`src/rtl/wb_pipe_reg.sv`:
```
// Flushable inter-stage pipeline register (MEM->WB style) with valid/ready handshake
// and occupancy. Define WB_PIPE_REG_SKID_EN to add a skid entry and a registered in_ready.
module wb_pipe_reg #(
  parameter int DATA_W = 32,
  parameter int RD_W   = 5
) (
  input  logic              clk,
  input  logic              rst,
  input  logic              flush,
  input  logic              in_valid,
  output logic              in_ready,
  input  logic [DATA_W-1:0] in_data,
  input  logic [RD_W-1:0]   in_rd,
  input  logic              in_reg_write,
  output logic              out_valid,
  input  logic              out_ready,
  output logic [DATA_W-1:0] out_data,
  output logic [RD_W-1:0]   out_rd,
  output logic              out_reg_write,
  output logic [1:0]        occupancy
);

  typedef struct packed {
    logic [DATA_W-1:0] data;
    logic [RD_W-1:0]   rd;
    logic              reg_write;
  } entry_t;

  entry_t     in_entry;
  entry_t     main_q;
  entry_t     main_n;
  logic       main_v;
  logic       main_v_n;
  logic       accept;
  logic       pop;
  logic       advance;
  logic [1:0] occ_n;

`ifdef WB_PIPE_REG_SKID_EN
  entry_t skid_q;
  entry_t skid_n;
  logic   skid_v;
  logic   skid_v_n;

  // Only flops and rst feed in_ready here, so out_ready never reaches upstream.
  assign in_ready = rst && !skid_v;
`else
  assign in_ready = rst && (!main_v || out_ready);
`endif

  assign in_entry = '{data: in_data, rd: in_rd, reg_write: in_reg_write};
  assign accept   = in_valid && in_ready;
  assign pop      = main_v && out_ready;
  assign advance  = pop || !main_v;
  assign occ_n    = occupancy + {1'b0, accept} - {1'b0, pop};

  // NOTE: every always_comb output gets a default first so no path leaves it unassigned (no latch).
  always_comb begin
    main_n   = main_q;
    main_v_n = main_v;
`ifdef WB_PIPE_REG_SKID_EN
    skid_n   = skid_q;
    skid_v_n = skid_v;
`endif
    if (advance) begin
      main_v_n = accept;
      if (accept) main_n = in_entry;
`ifdef WB_PIPE_REG_SKID_EN
      // A held skid entry is older than anything upstream (in_ready was low), so it wins.
      if (skid_v) begin
        main_v_n = 1'b1;
        main_n   = skid_q;
        skid_v_n = 1'b0;
      end
`endif
    end
`ifdef WB_PIPE_REG_SKID_EN
    if (!advance && accept) begin
      skid_n   = in_entry;
      skid_v_n = 1'b1;
    end
`endif
  end

  // NOTE: sequential state uses non-blocking assignments so all flops sample pre-edge values.
  always_ff @(posedge clk) begin
    if (!rst) begin
      main_v    <= 1'b0;
      main_q    <= '0;
      occupancy <= '0;
`ifdef WB_PIPE_REG_SKID_EN
      skid_v    <= 1'b0;
`endif
    end else if (flush) begin
      main_v    <= 1'b0;
      occupancy <= '0;
`ifdef WB_PIPE_REG_SKID_EN
      skid_v    <= 1'b0;
`endif
    end else begin
      main_v    <= main_v_n;
      main_q    <= main_n;
      occupancy <= occ_n;
`ifdef WB_PIPE_REG_SKID_EN
      skid_v    <= skid_v_n;
`endif
    end
  end

`ifdef WB_PIPE_REG_SKID_EN
  // NOTE: the skid payload is qualified by skid_v, so it needs no reset.
  always_ff @(posedge clk) begin
    skid_q <= skid_n;
  end
`endif

  assign out_valid     = main_v;
  assign out_data      = main_q.data;
  assign out_rd        = main_q.rd;
  assign out_reg_write = main_v && main_q.reg_write && (main_q.rd != '0);

endmodule

```
`config.mk`:
```
export PLATFORM = ihp-sg13g2
export DESIGN_NAME = wb_pipe_reg
export DESIGN_NICKNAME = d
export VERILOG_FILES = /design/src/rtl/wb_pipe_reg.sv
export SDC_FILE = /design/constraint.sdc
export NUM_CORES = 1
export LEC_CHECK = 0
export ABC_CLOCK_PERIOD_IN_PS = 1100
export BUFFER_PORTS_ARGS = -buffer_cell sg13g2_buf_4
export CAP_MARGIN = 5
export CELL_PAD_IN_SITES_DETAIL_PLACEMENT = 0
export CELL_PAD_IN_SITES_GLOBAL_PLACEMENT = 1
export CORE_MARGIN = 20
export CORE_UTILIZATION = 40
export CTS_BUF_LIST = sg13g2_buf_4 sg13g2_buf_8
export DETAILED_ROUTE_END_ITERATION = 10
export GPL_TIMING_DRIVEN = 0
export PLACE_DENSITY_LB_ADDON = 0.1
export SLEW_MARGIN = 20
export SYNTH_ARGS = -nofsm -noshare
export SYNTH_HDL_FRONTEND = slang
export SYNTH_SLANG_ARGS = --single-unit
```
`constraint.sdc`:
```
create_clock -name clk -period 1.1 [get_ports clk]
set_input_delay 0.11 -clock clk [delete_from_list [all_inputs] [get_ports clk]]
set_output_delay 0.11 -clock clk [all_outputs]
set_load 0.03 [all_outputs]
```
# [Word level (Yosys, flattened, before mapping)]
# Index checks and enable logic that the tools add are counted.
# W data, S select, Z words.
[classes] n_addsub=2 multipliers=0 div_mod_pow=0 order_cmp=0 n_eq_ne=0 n_shift=0 n_mux=0 bitwise_logic=2 reduce_logical=11
[ops] operator="$logic_and A1 B1 Y1" n=5
[ops] operator="$reduce_bool A5 Y1" n=1
[ops] operator="$reduce_and A3 Y1" n=1
[ops] operator="$add A2 B1 Y2" n=1
[ops] operator="$logic_or A1 B1 Y1" n=2
[ops] operator="$not A1 Y1" n=2
[ops] operator="$reduce_or A2 Y1" n=1
[ops] operator="$sub A2 B1 Y2" n=1
[ops] operator="$logic_not A1 Y1" n=1
[totals] ff_bits=41 latch_bits=0 mem_bits_rw=0 romBits=0 inputBits=43 out_inout_bits=42 word_cells=20 mem_count=0

# [Depth between registers and ports, before layout]
# Gate-level depths: netlist of run 1.
[logic_depth] ltp_word=6 ltp_mapped=6 ltp_nobuf=3

# [Least setup slack after synthesis of run 1]
# Ideal clock, no wire load.
[synth_path] path_type="register to register" startpoint="reg main_v, in the netlist out_valid" endpoint="reg main_q, in the netlist out_data[6]" setup_time_ns=0.126 arrival_ns=0.852 t_required_ns=0.974 slack_ns=0.122 stages_incl_launch_ff=7 path_buffers=3 synth_period_minus_slack_ns=0.978 path_cell_list="dfrbpq_1 > nor2b_1 > buf_2 > buf_8 > buf_2 > o21ai_1 > a21oi_1"
[synth_via] elab_chain_len=5 word_cells_on_any_way=7 cone_classes="reduce/logical: 7"
[synth_rtl] item="start: declaration" line="32" text="logic main_v;"
[synth_rtl] item="start signal: assignment" line="101" text="main_v <= main_v_n;"
[synth_rtl] item="$logic_not A1 Y1" line="48, 54"
[synth_rtl] item="$logic_or A1 B1 Y1" line="48" text="assign in_ready = rst && (!main_v || out_ready);"
[synth_rtl] item="$logic_and A1 B1 Y1" line="48"
[synth_rtl] item="$logic_and A1 B1 Y1" line="52" text="assign accept = in_valid && in_ready;"
[synth_rtl] item="$reduce_and A3 Y1 (no line) (*)"
[synth_rtl] item="end signal: assignment" line="102" text="main_q <= main_n;"
[synth_rtl] item="end: declaration" line="30" text="entry_t main_q;"
# Mark *: on every way between the ends. The rest lies on a longest branch, timed or not.
# A chain may end at the register's enable or synchronous reset.

# [Worst setup path after layout of run 1]
[layout_path] startpoint="reg main_v, in the netlist out_valid" endpoint="reg main_q, in the netlist out_data[17]"
# The elaborated chain is that of the path after synthesis.

==> summary.md, run 1 <==
| Metric | Value |
|---|---|
| Status | `complete, no violations` |
| FF-to-FF End | `out_data[17]` |
| Diodes inserted | `0` |
| # rows | `26` |
| Vias in the first global route | `2305` |
| Worst path bufs/invs | `2` |
| TritonCTS clock tree | `done` |
| Utilization after layout | `0.602` |
| Vertical die dimension | `141 um` |
| Final Hold Vio Count | `0` |
| CTS H-tree depth | `3` |
| Peak Freq | `999 MHz` |
| Largest family of logic cells by synthesized area | `compound AO/OA/AOI/OAI gates` |
| Starting Density | `0.413` |
| Filler cell count | `573` |
| Worst EP required | `1200 ps` |
| Worst hold endpoint | `out_valid` |
| Pins over their fanout limit | `0` |
| Pwr dens | `525 nW/um^2` |
| Grt total ovfl | `0` |
| Vias per cell | `4.67` |
| Area of the die | `19900 sq um` |
| TritonCTS Buffers | `9` |
| Slew HR | `0.924` |
| Layout cell share with drive strength beyond 1 | `0.245` |
| RSZ-0062 raised after global routing | `no` |
| Multi-input gate area | `1390 sq um` |
| Max Clock Skew | `2.69 ps` |
| Peak VDD IR | `4790 uV` |
| WHS Path Cells | `3` |
| Drt initial violations | `87` |
| CP max stage cell | `dfrbpq_2` |
| Longest Clk Path Bufs | `2` |
| Number of I/O port buffers | `84` |
| DR vias | `2036` |
| Cell chain of the critical path | `nor2b_2, buf_2, buf_1, o21ai_1, a21oi_1` |
| Worst-Margin Slew | `190 ps` |
| Post-synthesis compound-gate area fraction | `0.176` |
| WP depth | `5` |
| First-pass GRT wire length | `14500 um` |
| Well Taps | `0` |
| Initial antenna violation count | `0` |
| Final setup viols | `0` |
| Max-cap viol count | `0` |
| Simple-gate share of the synthesized area | `0.154` |
| Hold path start | `in_valid` |
| Clk Latency, worst-skew pair | `230 ps` |
| Cells after synthesis | `276` |
| Ports | `85` |
| Worst Hold Class | `in -> reg` |
| Area growth syn-to-layout | `45.9%` |
| CP peak stage delay | `190 ps` |
| Avg Cell Area, Syn | `14.8 sq um` |
| Placer Congestion | `0.521` |
| Post-synthesis xor/xnor area fraction | `0` |
| Clk root buf | `buf_4` |
| Cell Area, Synth | `4090 sq um` |
| Drt drc | `0` |
| Slew Viols, Final | `0` |
| Nets | `474` |
| CP max FO | `8` |
| DIE WIDTH | `141 um` |
| Crit start category | `flop` |
| Reg area | `2010 sq um` |
| R2R depth | `5` |
| Unique masters post-synth | `19` |
| Clock Pin Slew Worst Setup and Hold Paths | `40 ps` |
| GRT Util Overall | `0.0662` |
| Mux contribution to synthesized area | `0.00888` |
| Final period util | `0.910` |
| Worst hold slack | `85.0 ps` |
| Register area share after synthesis | `0.491` |
| Core area | `9910 sq um` |
| Post-route minimum period | `1000 ps` |
| Post-DP HPWL | `7500 um` |
| Routed len/inst | `20.9 um` |
| TritonRoute pass-1 iters | `4` |
| Reg2reg start | `out_valid` |
| Pleak | `279 nW` |
| Worst R2R Setup Slack | `100 ps` |
| Clk sinks | `41` |
| Number of routed nets with antenna violations | `0` |
| WS Path Type | `reg -> reg` |
| DRT Wirelength | `9130 um` |
| CP endpoint kind | `flop` |
| FF+latch count, synth | `41` |
| Worst path arrival time | `1100 ps` |
| Yosys Warn Count | `1` |
| Crit-path leading delay family | `buffers and inverters` |
| Largest net degree at the start of global routing | `9` |
[layout make-up]
cell class	count	share of cell area
clock buffer	9	0.0219
multi-input combinational	135	0.233
buffer	56	0.0773
clock inverter	7	0.00639
sequential	41	0.337
inverter	41	0.0374
tie	41	0.0499
timing repair buffer	106	0.237
[cell usage after synthesis]
library cell	number	area, sq um
a21o_1	1	12.7
a21oi_1	40	363
buf_1	48	348
buf_2	7	63.5
buf_4	2	29.0
buf_8	1	23.6
dfrbpq_1	41	2010
inv_1	41	223
mux2_1	2	36.3
nand2_1	2	14.5
nand2b_1	3	27.2
nand3_1	1	9.07
nand3b_1	3	38.1
nor2_1	5	36.3
nor2b_1	1	9.07
nor4_1	1	10.9
o21ai_1	38	345
or3_1	38	483
tiehi	1	7.26
[layer usage]
| layer | vias up | routed length, um | track usage | part of all wire |
|---|---|---|---|---|
| Metal2 | 853 | 5030 | 0.167 | 0.55 |
| Metal5 | - | 0 | 0 | 0 |
| Metal1 | 1175 | - | - | - |
| Metal4 | 0 | 18 | 0 | 0.0020 |
| Metal3 | 8 | 4080 | 0.105 | 0.45 |
[registers in the layout, indices dropped and copies added (netlist names)]
name / cells
main_q: 1
occupancy: 2
out_data: 32
out_rd: 5
out_valid: 1
[metrics by stage]
step	setup TNS, ps	power [mW]	cells	cell area (sq um)	worst slack (ps)
floorplan	0	2.29	316	4380	122
global placement	0	2.46	400	5600	53.0
detailed placement	-6060	2.48	420	5740	-278
CTS	0	3.16	437	5950	10.8
global route	0	3.25	436	5960	9.48
finish	0	3.13	436	5960	99.4
[timing repair]
item | CTS | global route
hold buffers | 0 | 0
endpoints found under the setup margin | 35 | 25
gates resized for setup | 6 | 5
pin swaps | 0 | 3
setup buffers | 1 | 1
gates cloned | 0 | 0
[worst min-delay path: cells and delay by family]
family        cells  cell delay, ps
simple gates      2             110
buf+inv           1              70
[logic make-up after synthesis]
group / count (synthesis)
and+or+nand+nor: 54
AOI/OAI and AO/OA: 79
buffers and inverters: 99
muxes: 2
DFF: 41
other: 1
[report_power, final]
group,internal [mW],switching (mW)
Clock,0.320,0.356
Combinational,0.190,0.180
Sequential,2.07,0.0153
[placed cells by master, fill, tap and decap left out, types with 2 or more instances in the layout]
cell      Yosys  final
a21oi_1      40     40
mux2_1        2      2
nand2b_1      3      3
dfrbpq_1     41     40
buf_1        48     66
or3_1        38     38
buf_4         2     95
nand2_1       2      2
buf_8         1      4
buf_2         7      6
nor2_1        5      5
o21ai_1      38     38
inv_1        41     48
tiehi         1     41
nand3b_1      3      3
[worst max-delay path by stage]
| stage | slack (ps) | endpoint | from |
|---|---|---|---|
| finish | 100 | out_data[17] | out_valid |
| global route | 9 | out_data[17] | out_valid |
| global placement | 50 | out_data[24] | out_valid |
| CTS | 10 | out_data[13] | out_valid |
| floorplan | 120 | out_data[6] | out_valid |
| detailed placement | -280 | out_data[5] | out_valid |
Power figures use the tool's default switching activity.
==> inputs of run 2 (changes only) <==
- ABC_CLOCK_PERIOD_IN_PS: 1100 -> 850
- CORE_UTILIZATION: 40 -> 36
- SLEW_MARGIN: 20 -> 30
- clock period: 1.1 -> 0.85 ns (I/O delays scaled with it)
==> run 2 against run 1 <==
Compared with the run above:
- the run now ends with negative setup slack unresolved
- design area rose by 6.7%
- clock skew is essentially flat
- routed wire length is 6.2% higher
- core utilization is 1.4 points lower
- hold slack got worse by 38 ps
- sequential cell count did not move
- count of clock-buffer cells in the layout is the same
==> summary.md, run 2 (same netlist as run 1, synthesis figures left out) <==
| Metric | Value |
|---|---|
| Area of the die | `21500 sq um` |
| PnR Total Power | `4.12 mW` |
| Ports | `85` |
| Worst Hold Class | `in -> reg` |
| Clock Pin Slew Worst Setup and Hold Paths | `50 ps` |
| Area growth syn-to-layout | `55.7%` |
| Placer Congestion | `0.503` |
| Clk root buf | `buf_4` |
| R2R depth | `7` |
| Post-route minimum period | `976 ps` |
| DR vias | `2131` |
| Slew HR | `0.927` |
| Longest Clk Path Bufs | `2` |
| Max FFs per register | `32` |
| Cell chain of the critical path | `nor2b_1, buf_2, buf_8, buf_8, nor2_2, buf_8` |
| DRT Wirelength | `9700 um` |
| CP max FO | `4` |
| Number of I/O port buffers | `84` |
| Routed len/inst | `21.6 um` |
| Final setup viols | `41` |
| Pins over their fanout limit | `0` |
| Grt total ovfl | `0` |
| RSZ-0062 raised after global routing | `yes` |
| Max-cap viol count | `0` |
| CTS Hold Buffers Added | `0` |
| Status | `finished with violations` |
| CP max stage cell | `dfrbpq_2` |
| Worst path arrival time | `890 ps` |
| Final period util | `1.15` |
| Commonest cells after routing, fill and taps aside | `buf_4, buf_1, inv_1, tiehi, dfrbpq_1` |
| Clk sinks | `41` |
| WS Path Type | `reg -> out` |
| Setup WS pre-CTS | `-492 ps` |
| Vias per cell | `4.76` |
| Crit start category | `flop` |
| Placed Cells | `420` |
| First-pass GRT wire length | `14700 um` |
| Slew Viols, Final | `0` |
| Max Clock Skew | `2.91 ps` |
| TritonCTS Buffers | `9` |
| DIE WIDTH | `147 um` |
| # rows | `27` |
| Well Taps | `0` |
| Nets | `486` |
| Drt drc | `0` |
| Diodes inserted | `0` |
| TritonCTS clock tree | `done` |
| TritonRoute pass-1 iters | `4` |
| Number of routed nets with antenna violations | `0` |
| Pwr dens | `648 nW/um^2` |
| GRT Util Overall | `0.0620` |
| Peak VDD IR | `7720 uV` |
| Most common cell after layout, fill and taps aside | `buf_4` |
| Clk Latency, worst-skew pair | `230 ps` |
| Core area | `10800 sq um` |
| WHS Path Cells | `3` |
| Post-DP HPWL | `7600 um` |
| Non-Filler Instances | `448` |
| Most repeated library cell on the critical path | `buf_8` |
| CP endpoint kind | `primary output` |
| Drt initial violations | `103` |
| Final Worst Setup Slack | `-126 ps` |
| Vertical die dimension | `147 um` |
| Worst-Margin Slew | `183 ps` |
| Initial antenna violation count | `0` |
| Worst EP required | `760 ps` |
| Failing checks | `negative setup slack` |
| Vias in the first global route | `2301` |
| Pleak | `320 nW` |
| Starting Density | `0.378` |
| TNS Setup | `-3730 ps` |
| Final Hold Vio Count | `0` |
| CP peak stage delay | `190 ps` |
| CTS H-tree depth | `3` |
| Layout cell share with drive strength beyond 1 | `0.286` |
| Largest net degree at the start of global routing | `9` |
| Peak Freq | `1030 MHz` |
==> run 2: changes by cell type in the layout (fill, tap and decap cells not counted), moves of 3 or more <==
cell     previous run  this run
a21oi_1            40        37
a21oi_2             0         3
buf_1              66        61
buf_16              0         4
buf_2               6        12
buf_8               4        12
==> run 2: routing by layer <==
| metal | part of all wire | track usage | routed length, um |
|---|---|---|---|
| Metal2 | 0.54 | 0.154 | 5230 |
| Metal3 | 0.45 | 0.100 | 4400 |
| Metal4 | 0.0066 | 0 | 64 |
| Metal5 | 0 | 0 | 0 |
==> run 2: cell type report <==
type / count / area [sq um]
clock buffer: 9 / 131
fill: 634 / 4460
tie: 41 / 298
buffer: 58 / 566
timing repair buffer: 116 / 1680
sequential: 41 / 2010
inverter: 41 / 223
multi-input combinational: 135 / 1420
clock inverter: 7 / 38.1
==> run 2: critical path: cells and delay by family (launching register included) <==
family        cells  cell delay, ps
simple gates      2             130
buf+inv           4             330
flops             1             190
==> run 2: through the flow <==
| stage | cell area, sq um | util | hold slack (ps) |
|---|---|---|---|
| floorplan | 4420 | - | 200 |
| global placement | 5640 | 0.521 | 280 |
| detailed placement | 5780 | 0.534 | 285 |
| CTS | 6170 | 0.570 | 35.1 |
| global route | 6360 | 0.588 | 33.0 |
| finish | 6360 | 0.588 | 47.1 |
==> run 2: where the power goes <==
group	total, mW	internal [mW]	switching, mW
Combinational	0.535	0.288	0.247
Sequential	2.70	2.68	0.0206
Clock	0.890	0.414	0.476
==> run 2: path summary, 6_finish.rpt <==
check                    start  slack (ps)           end
setup reg to reg     out_valid        -120   out_data[0]
hold / removal        in_valid          50     out_valid
hold reg to reg   out_data[12]         310  out_data[12]
setup / recovery     out_valid        -130      in_ready
==> run 2: repair_timing <==
action,in CTS,in global routing
endpoints found under the setup margin,40,44
gates resized for setup,26,17
pin swaps,6,10
endpoints found under the hold margin,0,0
setup buffers,10,3
gates cloned,0,0
==> inputs of run 3 (changes only) <==
- SETUP_SLACK_MARGIN: unset -> 0.15
==> run 3 against run 2 <==
Compared with the run above:
- the flow still finishes with violations (negative setup slack)
- critical path depth rose by 2
- design area increased by 12%
- first-iteration DRC count decreased by 29%
- worst setup slack lost 130 ps
- sequential share of layout area down 3.2 points
- critical path type unchanged
- largest cell class unchanged
==> summary.md, run 3 (same netlist as run 1, synthesis figures left out) <==
| Metric | Value |
|---|---|
| Number of I/O port buffers | `84` |
| Worst R2R Setup Slack | `-250 ps` |
| Final Worst Setup Slack | `-256 ps` |
| Most common cell after layout, fill and taps aside | `buf_4` |
| DRT Wirelength | `10500 um` |
| Worst path arrival time | `1020 ps` |
| Commonest cells after routing, fill and taps aside | `buf_4, buf_1, inv_1, buf_8, tiehi` |
| RSZ-0062 raised after global routing | `yes` |
| Vias per cell | `4.73` |
| TritonRoute pass-1 iters | `4` |
| Multi-input gate area | `1440 sq um` |
| Core area | `10800 sq um` |
| Vias in the first global route | `2306` |
| Peak Freq | `904 MHz` |
| Max-cap viol count | `0` |
| Area of the die | `21500 sq um` |
| Well Taps | `0` |
| GRT Util Overall | `0.0652` |
| Layout cell share with drive strength beyond 1 | `0.372` |
| Crit start category | `flop` |
| Cell chain of the critical path | `nor2b_2, buf_2, buf_8, buf_16, buf_16, buf_16, nor2_2, buf_8` |
| Worst EP required | `760 ps` |
| Area growth syn-to-layout | `75.0%` |
| Final Hold Vio Count | `0` |
| Clk sinks | `41` |
| Drt initial violations | `73` |
| Worst hold endpoint | `out_valid` |
| CP peak stage delay | `190 ps` |
| Ports | `85` |
| DR vias | `2223` |
| Slew HR | `0.915` |
| FF-to-FF End | `out_data[10]` |
| Failing checks | `negative setup slack` |
| Clk Latency, worst-skew pair | `220 ps` |
| Max FFs per register | `32` |
| Post-route minimum period | `1110 ps` |
| Nets | `508` |
| CP max stage cell | `dfrbpq_2` |
| Reg area | `2030 sq um` |
| Largest net degree at the start of global routing | `9` |
| CP max FO | `3` |
| CTS H-tree depth | `3` |
| Filler cell count | `573` |
| Pwr dens | `594 nW/um^2` |
| Post-DP HPWL | `7670 um` |
| Placed Cells | `420` |
| TritonCTS Buffers | `9` |
| Most repeated library cell on the critical path | `buf_16` |
| Max Clock Skew | `3.09 ps` |
| TNS Setup | `-6900 ps` |
| PnR Total Power | `4.25 mW` |
| CP endpoint kind | `primary output` |
| Hold path start | `in_valid` |
| Final period util | `1.30` |
| Worst Hold Class | `in -> reg` |
| Pleak | `300 nW` |
| TritonCTS clock tree | `done` |
| Longest Clk Path Bufs | `2` |
| Non-Filler Instances | `470` |
| Grt total ovfl | `0` |
| Starting Density | `0.378` |
| DIE WIDTH | `147 um` |
| Placer Congestion | `0.526` |
| Clk root buf | `buf_4` |
| # rows | `27` |
| WS Path Type | `reg -> out` |
| Clock Pin Slew Worst Setup and Hold Paths | `40 ps` |
| Initial antenna violation count | `0` |
| Vertical die dimension | `147 um` |
| Status | `finished with violations` |
| Number of routed nets with antenna violations | `0` |
| Final setup viols | `41` |
| Diodes inserted | `0` |
| Peak VDD IR | `6150 uV` |
| R2R depth | `10` |
| Drt drc | `0` |
| Dpl cell area | `5830 sq um` |
| WHS Path Cells | `3` |
| First-pass GRT wire length | `15700 um` |
| Routed len/inst | `22.4 um` |
| Design area | `7150 sq um` |
| Reg2reg start | `out_valid` |
| Slew Viols, Final | `0` |
| Pins over their fanout limit | `0` |
| Worst-Margin Slew | `214 ps` |
==> run 3: cell count changes in the layout (fill, tap and decap cells not counted), sizes merged <==
cell,previous run,this run
buf,183,205
==> run 3: final cells by class <==
| cell class | count | share of cell area |
|---|---|---|
| clock inverter | 7 | 0.00533 |
| buffer | 58 | 0.0974 |
| clock buffer | 9 | 0.0183 |
| inverter | 41 | 0.0312 |
| multi-input combinational | 135 | 0.201 |
| sequential | 41 | 0.284 |
| tie | 41 | 0.0416 |
| timing repair buffer | 138 | 0.321 |
==> run 3: how the worst max path moves through the flow <==
stage | startpoint | to | slack, ps | depth (start not counted)
after detailed placement | out_valid | out_data[1] | -560 | 8
final | out_valid | in_ready | -260 | 8
after global placement | in_valid | out_data[12] | -160 | 6
after CTS | out_valid | in_ready | -260 | 8
after floorplan | out_valid | out_data[10] | 0.2 | 6
after global routing | out_valid | in_ready | -320 | 8
==> run 3: stage by stage <==
step | hold slack, ps | utilization | worst slack (ps)
5_1_grt | 29.3 | 0.661 | -321
3_3_place_gp | 281 | 0.525 | -164
2_1_floorplan | 200 | - | 0.167
4_1_cts | 34.3 | 0.607 | -262
6_report | 46.1 | 0.661 | -256
3_5_place_dp | 293 | 0.538 | -556
==> run 3: critical path, delay by kind of cell (launching register included) <==
| family | cells | cell delay [ps] |
|---|---|---|
| flip-flops | 1 | 190 |
| buffers and inverters | 6 | 470 |
| AND/OR/NAND/NOR | 2 | 150 |
==> run 3: repair_timing <==
| item | in CTS | in global routing |
|---|---|---|
| setup buffers | 13 | 21 |
| resized for setup | 60 | 73 |
| endpoints found under the setup margin | 47 | 81 |
| hold buffers | 0 | 0 |
| endpoints found under the hold margin | 0 | 0 |
| pin swaps | 13 | 6 |
==> run 3: power by group <==
group	switching, mW	internal (mW)	total [mW]
combinational	0.274	0.378	0.652
sequential	0.0212	2.69	2.71
clock	0.473	0.414	0.888
==> run 3: routing by layer <==
layer | share of wire | GRT usage | wire length [um]
Metal3 | 0.41 | 0.0984 | 4280
Metal2 | 0.58 | 0.171 | 6150
Metal5 | 0 | 0 | 0
Metal4 | 0.0078 | 0 | 82
